[config.mk]
export PLATFORM = ihp-sg13g2
export DESIGN_NAME = stim_sweep_capture
export DESIGN_NICKNAME = d
export VERILOG_FILES = /design/src/rtl/stim_sweep_pkg.sv /design/src/rtl/stim_sweep_capture_lfsr_step.sv /design/src/rtl/stim_sweep_capture.sv
export SDC_FILE = /design/constraint.sdc
export NUM_CORES = 1
export LEC_CHECK = 0
export ABC_AREA = 1
export BUFFER_PORTS_ARGS = -buffer_cell sg13g2_buf_1
export CAP_MARGIN = 20
export CORE_MARGIN = 22
export CORE_UTILIZATION = 30
export CTS_CLUSTER_DIAMETER = 150
export DETAILED_ROUTE_END_ITERATION = 8
export PLACE_DENSITY = 0.58
export SLEW_MARGIN = 20
export SYNTH_ARGS = -nofsm -noshare
export SYNTH_HDL_FRONTEND = slang
export SYNTH_SLANG_ARGS = --single-unit
[constraint.sdc]
create_clock -name CK -period 2.5 [get_ports CK]
set_clock_uncertainty 0.2 [all_clocks]
set_input_delay 0.375 -clock CK [delete_from_list [all_inputs] [get_ports CK]]
set_output_delay 0.375 -clock CK [all_outputs]
set_load 0.02 [all_outputs]
[src/rtl/stim_sweep_pkg.sv]
// Shared types and constants for the exhaustive stimulus sweeper.
// Provides the FSM state enum, order-mode codes and LFSR tap table.
package stim_sweep_pkg;

  typedef enum logic [2:0] {
    IDLE,
    APPLY,
    SETTLE,
    SAMPLE,
    EMIT,
    DONE
  } state_t;

  localparam logic MODE_BIN  = 1'b0;
  localparam logic MODE_LFSR = 1'b1;

  // Maximal-length Fibonacci tap masks, bit k = tap k+1.
  function automatic logic [31:0] lfsr_taps(input int width);
    logic [31:0] t;
    case (width)
      2:       t = 32'h0000_0003;
      3:       t = 32'h0000_0006;
      4:       t = 32'h0000_000C;
      5:       t = 32'h0000_0014;
      6:       t = 32'h0000_0030;
      7:       t = 32'h0000_0060;
      8:       t = 32'h0000_00B8;
      9:       t = 32'h0000_0110;
      10:      t = 32'h0000_0240;
      11:      t = 32'h0000_0500;
      12:      t = 32'h0000_0829;
      13:      t = 32'h0000_100D;
      14:      t = 32'h0000_2015;
      15:      t = 32'h0000_6000;
      16:      t = 32'h0000_D008;
      17:      t = 32'h0001_2000;
      18:      t = 32'h0002_0400;
      19:      t = 32'h0004_0023;
      20:      t = 32'h0009_0000;
      21:      t = 32'h0014_0000;
      22:      t = 32'h0030_0000;
      23:      t = 32'h0042_0000;
      24:      t = 32'h00E1_0000;
      25:      t = 32'h0120_0000;
      26:      t = 32'h0200_0023;
      27:      t = 32'h0400_0013;
      28:      t = 32'h0900_0000;
      29:      t = 32'h1400_0000;
      30:      t = 32'h2000_0029;
      31:      t = 32'h4800_0000;
      32:      t = 32'h8020_0003;
      default: t = 32'h0000_0000;
    endcase
    return t;
  endfunction

endpackage

[src/rtl/stim_sweep_capture_lfsr_step.sv]
// Combinational Fibonacci LFSR step with optional data fold-in.
// With din=0 it is a plain sequence generator; otherwise a MISR step.
module lfsr_step
  import stim_sweep_pkg::*;
#(
  parameter int         W    = 4,
  parameter logic [W-1:0] TAPS = '0
) (
  input  logic [W-1:0] cur,
  input  logic [W-1:0] din,
  output logic [W-1:0] nxt
);

  // Shift left, feed parity of tapped bits into bit 0, fold data.
  always_comb begin
    nxt = {cur[W-2:0], ^(cur & TAPS)} ^ din;
  end

endmodule

[src/rtl/stim_sweep_capture.sv]
// Exhaustive stimulus sweeper: drives all vectors, captures responses.
// Optional MISR signature output enabled by STIM_SWEEP_MISR_EN.
module stim_sweep_capture
  import stim_sweep_pkg::*;
#(
  parameter int N_WIDTH       = 4,
  parameter int OUT_WIDTH     = 1,
  parameter int SETTLE_CYCLES = 1
`ifdef STIM_SWEEP_MISR_EN
  ,
  parameter int MISR_WIDTH    = 16
`endif
) (
  input  logic                 CK,
  input  logic                 reset,
  input  logic                 start,
  input  logic                 mode,
  output logic [N_WIDTH-1:0]   stim_o,
  input  logic [OUT_WIDTH-1:0] dut_resp_i,
  output logic                 rec_valid,
  input  logic                 rec_ready,
  output logic [N_WIDTH-1:0]   rec_vec,
  output logic [OUT_WIDTH-1:0] rec_resp,
  output logic                 busy,
  output logic                 done
`ifdef STIM_SWEEP_MISR_EN
  ,
  output logic [MISR_WIDTH-1:0] sig_o
`endif
);

  localparam int SW =
    (SETTLE_CYCLES > 1) ? $clog2(SETTLE_CYCLES) : 1;
  localparam logic [SW-1:0] S_LAST =
    SW'(SETTLE_CYCLES - 1);
  localparam logic [N_WIDTH:0] R_LAST =
    (N_WIDTH+1)'((1 << N_WIDTH) - 1);
  localparam logic [N_WIDTH-1:0] V_TAPS =
    N_WIDTH'(lfsr_taps(N_WIDTH));

  state_t             state;
  logic               mode_q;
  logic [N_WIDTH-1:0] vec;
  logic [N_WIDTH-1:0] vec_lfsr;
  logic [N_WIDTH-1:0] vec_next;
  logic [SW-1:0]      scnt;
  logic [N_WIDTH:0]   rcnt;
  logic               accept;

  assign accept = (state == EMIT) && rec_ready;

  lfsr_step #(
    .W    (N_WIDTH),
    .TAPS (V_TAPS)
  ) u_vec_step (
    .cur (vec),
    .din ('0),
    .nxt (vec_lfsr)
  );

  // Next vector: count order, or zero then LFSR seeded with 1.
  always_comb begin
    vec_next = vec + N_WIDTH'(1);
    if (mode_q == MODE_LFSR) begin
      vec_next = (vec == '0) ? N_WIDTH'(1) : vec_lfsr;
    end
  end

  // Sweep FSM; the record counter alone decides termination.
  always_ff @(posedge CK) begin
    if (reset) begin
      state     <= IDLE;
      stim_o    <= '0;
      rec_vec   <= '0;
      rec_resp  <= '0;
      rec_valid <= 1'b0;
      busy      <= 1'b0;
      done      <= 1'b0;
      mode_q    <= MODE_BIN;
      vec       <= '0;
      scnt      <= '0;
      rcnt      <= '0;
    end else begin
      unique case (state)
        IDLE: begin
          busy <= 1'b0;
          if (start) begin
            state  <= APPLY;
            busy   <= 1'b1;
            mode_q <= mode;
            vec    <= '0;
            rcnt   <= '0;
          end
        end
        APPLY: begin
          stim_o <= vec;
          scnt   <= '0;
          state  <= SETTLE;
        end
        SETTLE: begin
          if (scnt == S_LAST) state <= SAMPLE;
          else scnt <= scnt + SW'(1);
        end
        SAMPLE: begin
          rec_resp  <= dut_resp_i;
          rec_vec   <= stim_o;
          rec_valid <= 1'b1;
          state     <= EMIT;
        end
        EMIT: begin
          if (rec_ready) begin
            rec_valid <= 1'b0;
            rcnt      <= rcnt + (N_WIDTH+1)'(1);
            vec       <= vec_next;
            if (rcnt == R_LAST) begin
              state <= DONE;
              done  <= 1'b1;
            end else begin
              state <= APPLY;
            end
          end
        end
        DONE: begin
          done  <= 1'b0;
          busy  <= 1'b0;
          state <= IDLE;
        end
        default: state <= IDLE;
      endcase
    end
  end

`ifdef STIM_SWEEP_MISR_EN
  localparam logic [MISR_WIDTH-1:0] M_TAPS =
    MISR_WIDTH'(lfsr_taps(MISR_WIDTH));

  logic [MISR_WIDTH-1:0] misr_next;

  lfsr_step #(
    .W    (MISR_WIDTH),
    .TAPS (M_TAPS)
  ) u_misr_step (
    .cur (sig_o),
    .din (MISR_WIDTH'(rec_resp)),
    .nxt (misr_next)
  );

  // Signature: cleared on start, folds each accepted response.
  always_ff @(posedge CK) begin
    if (reset) begin
      sig_o <= '0;
    end else if (state == IDLE && start) begin
      sig_o <= '0;
    end else if (accept) begin
      sig_o <= misr_next;
    end
  end
`endif

endmodule
Yosys cells after proc, flatten, opt, wreduce, memory -nomap -nowiden
Index checks and enable logic that the tools add are counted.
Widths: inputs -> output; s select.
- add/sub/neg operators: 3
- equality and inequality tests: 10
- reduce and logical (&&, ||, !) cells: 13
- mux-type cells: 22
- operators with widths (operator ; count):
    $mux 4 ; 4
    $pmux 3 s5 ; 1
    $mux 3 ; 4
    $mux 5 ; 2
    $pmux 5 s2 ; 1
    $reduce_bool 2->1 ; 5
    $reduce_and 3->1 ; 3
    $pmux 1 s2 ; 4
    $pmux 4 s2 ; 1
    $eq 3x2->1 const B ; 2
    $eq 3x3->1 const B ; 2
    $ne 2x2->1 const B ; 3
    $add 5x1->5 const B ; 1
    $eq 5x4->1 const B ; 1
    $mux 1 ; 5
    $add 4x1->4 const B ; 1
    $logic_not 4->1 ; 1
    $reduce_and 2->1 ; 2
    $reduce_xor 4->1 ; 1
    $eq 3x1->1 const B ; 1
    $logic_not 3->1 ; 1
    $ne 2x1->1 const B ; 1
    $add 1x1->1 const B ; 1
- register bits: 26
- logic and storage cells: 59

Logic depth before layout (Yosys ltp)
Gate-level depths: netlist (run 1).
- word-level depth: 5
- mapped depth: 7
- mapped depth without buffers: 7

Modules after synthesis
From an unflattened synthesis (run 1), not the netlist that was laid out.
- cells, all modules: 160
- area, all modules: 2347.8 µm²
- modules (own cells, without submodules) (module ; area each (µm²) ; sequential area each (µm²) ; times used ; cells each):
    stim_sweep_capture ; 2235.3 ; 1224.7 ; 1 ; 148
    lfsr_step ; 112.5 ; 0.0 ; 1 ; 12

Worst setup path after synthesis (run 1)
Ideal clock, no wire load.
- kind: input-to-reg
- start: input port start
- end: register rcnt[3]
- buffers on the path: 0
- stages on the path: 6
- setup time: 0.118 ns
- arrival time: 0.819 ns
- slack: 1.363 ns
- cells stage by stage: nand3_1 -> nand2_2 -> inv_4 -> nor2_2 -> nor2_1 -> nor2_2
- cells in the longest elaborated chain, start to end: 2
- RTL lines (item ; RTL line ; RTL):
    start: declaration ; stim_sweep_capture.sv:16 ; input logic start,
    $ne 2x2->1 (no source line) ; -- ;
    $reduce_and 3->1 (no source line) ; -- ;
    end signal: assignment ; stim_sweep_capture.sv:113 ; rcnt <= rcnt + (N_WIDTH+1)'(1);
    end: declaration ; stim_sweep_capture.sv:47 ; logic [N_WIDTH:0] rcnt;
Every way passes these cells.
A chain may end at the register's enable or synchronous reset.

Final worst setup path (run 1)
- start: register state[0]
- end: register rcnt[3]
- cells in the longest elaborated chain, start to end: 3
- RTL lines (item ; RTL line ; RTL):
    start: declaration ; stim_sweep_capture.sv:41 ; state_t state;
    start signal: assignment ; stim_sweep_capture.sv:72 ; state <= IDLE;
    start signal: assignment ; stim_sweep_capture.sv:88 ; state <= APPLY;
    start signal: assignment ; stim_sweep_capture.sv:98 ; state <= SETTLE;
    $eq 3x3->1 / $logic_not 3->1 (equally long branches) ; stim_sweep_capture.sv:84 ; unique case (state)
    $ne 2x2->1 (no source line) / $reduce_bool 2->1 (equally long branches) ; -- ;
    $reduce_and 3->1 (no source line) ; -- ;
Parallel ways exist; a longest one is shown, timed or not.

==> reports/results.ini, run 1 <==
[route]
wirelength_um=3350
viasPerCell=5.07
wl_metal2_um=1680
metal4WireLength_um=20
wl_per_cell_um=17.6
num_vias=964
drtPass1Iterations=4
wl_metal3_um=1660
drtIter0Drc=31
drc=0
ant_nets=0

[worst_setup_path]
cp.buffers_inverters=1
required_ns=2.38
worst-r2r-setup-slack_ns=1.29
worstSetupStartpointType=flip-flop
crit_arrival_ns=1.09
path_cells=nor2_2 -> nand3_1 -> nand2_2 -> inv_4 -> nor2_2 -> nor2_1 -> nor2_2
cp_max_fo=6
worstSetupPathType=flip-flop to flip-flop
cp-startpoint=state[0]
cpPeakStageDelay_ns=0.22
path_common_cell=nor2_2
crit_family=simple AND/OR/NAND/NOR gates
cp-end-kind=flip-flop
cp_slowest_cell=dfrbpq_1
r2r-start=state[0]

[floorplan]
dieArea_um2=16600
n_tap_cell=0
die_x_um=129
std_cell_rows=22
core-area_um2=7030
die-height_um=129
num_io_pins=18
floorplan.initialDensity=0.309

[grt]
grt_overflow=0
antenna_found_initial=0
grt_pass1_vias=972
grt_pass1_wl_um=5510
grt_use_total=0.0307
grt_max_degree=9

[yosys]
ys_seq_area_frac=0.565
netlist_instances=141
synthDistinctLibCells=18
syn_avg_cell_area_um2=15.4
yosys_warnings=1
synth-seq-cells=25
syn_area_um2=2170
yosys.area.top_type=dfrbpq_1
synthTopCellsByArea=dfrbpq_1 56%, a21oi_1 10%, nand2_1 9.0%
synth.top_cell.area_share=0.565

[layout]
nFillCells=491
area_growth_pct=17.8
drive_gt1_frac=0.0526
diodes=0
finish.utilization=0.364
nNetsFinal=195

[sta]
tns_ns=0
setup_viol=0
max-slew-margin-rel=0.917
fin_crit_sh=0.483
hold-worst-slack_ns=0.101
drv_fanout=0
finalHoldViolCount=0
layout_min_cycle_time_ns=1.21
grt_setup_unrepaired=no
worstMarginPinSlew_ns=0.209
fmax_mhz=829
drv_slew=0

[job]
maxCapViolCount=0

[power_and_ir_drop]
power_frac_clock=0.200
netSwitchingFraction=0.188
power_mw=0.832
peakVddDrop_mv=2.18
p_int_mw=0.675
combPwrFrac=0.100
p_per_area_nw_per_um2=326
power_leakage_nw=280
switchingPower_mw=0.157
p_seq_frac=0.700

[clocking]
cts_setup_buffers=0
cts_made_buffers=5
cts_hold_buf=0
h-tree-depth=2
cts_root_buffer=buf_4
cts.sinks=25
cts_tree=built
clockBufferDepth=2
clkSlewWorstSetupHoldPaths_ns=0.05
clkLatencyLatePin_ns=0.19
post_cts_resized=0

[placed_design]
hpwl_um=2700
gp_congestion=0.474
port_buffers=17

[run_status]
status=completed

[hold_path]
holdCritStartpoint=done
hp-class=flip-flop to flip-flop

[cell usage in the layout, fill, tap and decap left out]
master / instances
dfrbpq_1: 25
tiehi: 25
xnor2_1: 1
buf_4: 5
a21oi_1: 24
nor2_1: 11
nor2_2: 3
nor2b_1: 1
nor3_1: 4
nand2_1: 27
nand2b_1: 2
and3_1: 1
nand2_2: 1
o21ai_1: 12
inv_1: 17
nand3_1: 8
inv_4: 1
nor4_1: 1
buf_1: 21
[state kept, by name, summed over array words and instances, names as in the netlist]
name       count
rcnt           5
rec_vec        4
stim_o         4
vec            4
state          3
busy           1
done           1
mode_q         1
rec_resp       1
rec_valid      1
[final cells by class]
type	instances	area, um2	share of cell area
Sequential cell	25	1220	0.479
Multi-Input combinational cell	96	820	0.321
Tie cell	25	181	0.0710
Timing Repair Buffer	21	152	0.0597
Inverter	15	87.1	0.0341
Clock buffer	5	72.6	0.0284
Clock inverter	3	16.3	0.00639
[synth_stat cells]
library cell,instances
and3_1,1
nor2b_1,1
xnor2_1,1
nor4_1,1
tiehi,1
inv_4,1
dfrbpq_1,25
nand2_2,1
nand2_1,27
nor2_2,3
nand2b_1,2
a21oi_1,24
buf_1,4
nor3_1,4
inv_1,14
o21ai_1,12
nand3_1,8
nor2_1,11
[power by group through the flow]
stage | combinational [mW] | clock, mW | sequential [mW]
floorplan | 0.0500 | 0 | 0.599
CTS | 0.0850 | 0.176 | 0.582
global route | 0.0958 | 0.192 | 0.584
global placement | 0.0843 | 0 | 0.590
finish | 0.0830 | 0.166 | 0.583
detailed placement | 0.0847 | 0 | 0.590
[metrics by stage]
stage               std cells  worst slack (ns)  instance area, um2
detailed placement        182              1.18                2470
finish                    190              1.29                2550
CTS                       190              1.27                2550
floorplan                 165              1.36                2340
global placement          182              1.17                2470
global route              190              1.18                2550
[worst reg2reg max path, delay by kind of cell, from the launching register on]
family / cells / stage delay, ns
buf+inv: 1 / 0.06
simple gates: 6 / 0.62
flops: 1 / 0.22
[logic make-up after synthesis]
family                    after synthesis  share of synthesized area
DFF                                    25                      0.565
buffers and inverters                  19                     0.0536
and+or+nand+nor                        59                      0.221
other                                   1                    0.00335
AOI/OAI and AO/OA                      36                      0.151
xor gates and xnor gates                1                    0.00669
[layer usage]
layer / vias to the layer above / share of wire / GRT usage
Metal5: - / 0 / 0
Metal4: 0 / 0.0060 / 0
Metal2: 402 / 0.50 / 0.0710
Metal3: 8 / 0.49 / 0.0536
Metal1: 554 / - / -
[worst paths after layout]
check                  to  cells after the start
setup / recovery  rcnt[3]                      7
setup reg to reg  rcnt[3]                      7
hold / removal       done                      2
hold reg to reg      done                      2
(Power assumes the default switching activity.)
==> inputs of run 2 (changes only) <==
- clock period: 2.5 -> 1.2 ns (I/O delays scaled with it)
==> run 2 against run 1 <==
  * Cell area up 5.1%
  * Sequential power up 110%
  * Worst setup slack worse by 1.2 ns
  * Final cell count grew 4.7%
  * Non-clock buffer count rose by 9
  * Largest cell class unchanged
==> reports/results.ini, run 2 (synthesis gave the netlist of run 1 again) <==
[route]
wl_metal2_um=1780  ; +5.8%
num_vias=1015  ; +5.3%
drtIter0Drc=44  ; +42%
wl_metal3_um=1750  ; +6.0%
wirelength_um=3610  ; +7.7%
drc=0  ; unchanged
metal4WireLength_um=79  ; +300%
ant_nets=0  ; unchanged
wl_per_cell_um=18.1  ; +2.8%
viasPerCell=5.10  ; +0.53%
drtPass1Iterations=4  ; unchanged

[sta]
setup_viol=0  ; unchanged
tns_ns=0  ; unchanged
timing.final.ws_setup_ns=0.0868  ; -1.21 ns
drv_fanout=0  ; unchanged
max-slew-margin-rel=0.924  ; +0.00715
grt_setup_unrepaired=no
hold-worst-slack_ns=0.0399  ; -0.0607 ns
worstMarginPinSlew_ns=0.191  ; -0.0179 ns
drv_slew=0  ; unchanged
finalHoldViolCount=0  ; unchanged
fmax_mhz=898  ; +8.4%
layout_min_cycle_time_ns=1.11  ; -0.0937 ns
fin_crit_sh=0.928  ; +0.445

[layout]
layout_common_cells=27 x nand2_1, 25 x tiehi, 24 x a21oi_1, 24 x buf_1, 23 x dfrbpq_1
seqCellArea_um2=1230  ; +0.30%
nNetsFinal=204  ; +4.6%
nFillCells=475  ; -3.3%
layout_commonest_cell=nand2_1
largest_register_ffs=5  ; unchanged
drive_gt1_frac=0.0754  ; +0.0227
multiInputGateArea_um2=827  ; +0.89%
area_growth_pct=23.8
diodes=0  ; unchanged
finalInstanceArea_um2=2690  ; +5.1%
final-instance-count-excl-fill=199  ; +4.7%
top_register=rcnt

[grt]
metal2_usage=0.0800  ; +0.00906
grt_overflow=0  ; unchanged
antenna_found_initial=0  ; unchanged
metal3_usage=0.0585  ; +0.00484
grt_max_degree=9  ; unchanged
grt_pass1_vias=1086  ; +12%
grt_pass1_wl_um=6180  ; +12%
grt_util_metal4=0  ; unchanged
top_usage_layer=Metal2
grt_use_total=0.0340  ; +0.00334

[worst_setup_path]
path_common_cell=nand3_1
worstSetupStartpointType=flip-flop
cp.buffers_inverters=1  ; unchanged
required_ns=1.07  ; -1.31 ns
worstSetupPathType=flip-flop to flip-flop
crit_family=simple AND/OR/NAND/NOR gates
cp_slowest_cell=dfrbpq_2
cp_max_fo=5  ; -1
cp-end-kind=flip-flop
crit_arrival_ns=0.98  ; -0.11 ns
cpPeakStageDelay_ns=0.21  ; about the same
path_cells=nor2_2 -> nand3_1 -> inv_1 -> nand3_1 -> a21oi_1

[run_status]
status=completed

[placed_design]
dp_cells=187  ; +2.7%
postPlaceCellArea_um2=2520  ; +2.1%
gp_congestion=0.471  ; -0.68%
port_buffers=17  ; unchanged
hpwl_um=2820  ; +4.5%
place_ws_ns=0.0546  ; -1.13 ns

[clocking]
clkSlewWorstSetupHoldPaths_ns=0.05  ; about the same
cts_root_buffer=buf_4
clockBufferDepth=2  ; unchanged
cts_made_buffers=5  ; unchanged
h-tree-depth=2  ; unchanged
clkLatencyLatePin_ns=0.20  ; about the same
cts.sinks=25  ; unchanged
cts_tree=built

[hold_path]
hp-class=input port to flip-flop

[floorplan]
floorplan.initialDensity=0.309  ; unchanged
dieArea_um2=16600  ; unchanged
die-height_um=129  ; unchanged
num_io_pins=18  ; unchanged
n_tap_cell=0  ; unchanged
std_cell_rows=22  ; unchanged
core-area_um2=7030  ; unchanged
die_x_um=129  ; unchanged

[power_and_ir_drop]
power_leakage_nw=275  ; -1.6%
p_per_area_nw_per_um2=655  ; +100%
peakVddDrop_mv=3.94  ; +80%

[job]
maxCapViolCount=0  ; unchanged

-- run 2: changes by cell type in the layout (fill, tap and decap cells not counted), sizes merged --
cell / previous run / this run
buf: 26 / 31
dlygate4sd3: 0 / 4
-- run 2: worst reg2reg max path, stage delays in order, from the launching register on --
cell and delay (ns):
dfrbpq_2 0.21, nor2_2 0.10, nand3_1 0.15, inv_1 0.14, nand3_1 0.10, a21oi_1 0.08
-- run 2: through the flow --
step            util  power [mW]
2_1_floorplan      -        1.35
3_3_place_gp   0.358        1.42
3_5_place_dp   0.358        1.42
4_1_cts        0.380        1.78
5_1_grt        0.382        1.84
6_report       0.382        1.76
-- run 2: repair_timing --
item,CTS,global route
setup endpoints to repair,0,13
setup buffers,0,1
hold buffers,4,0
hold endpoints to repair,4,0
gates resized for setup,0,4
-- run 2: path summary, 6_finish.rpt --
| check | endpoint | depth (start not counted) | slack, ns | startpoint |
|---|---|---|---|---|
| max reg2reg | vec[3] | 5 | 0.09 | state[0] |
| max | vec[3] | 5 | 0.09 | state[0] |
| min | state[0] | 3 | 0.04 | rec_ready |
| min reg2reg | done | 2 | 0.09 | done |
-- run 2: layout make-up --
type                       instances  area share
tie                               25      0.0676
clock inverter                     3     0.00608
timing repair buffer              30       0.101
multi-input combinational         96       0.308
sequential                        25       0.457
clock buffer                       5      0.0270
inverter                          15      0.0324
-- run 2: per-layer routing --
layer / up-vias / part of all wire
Metal1: 572 / -
Metal2: 429 / 0.49
Metal3: 14 / 0.49
Metal4: 0 / 0.022
Metal5: - / 0
-- run 2: power breakdown --
group	internal, mW	switching, mW
Clock	0.162	0.188
Combinational	0.0646	0.128
Sequential	1.20	0.0199
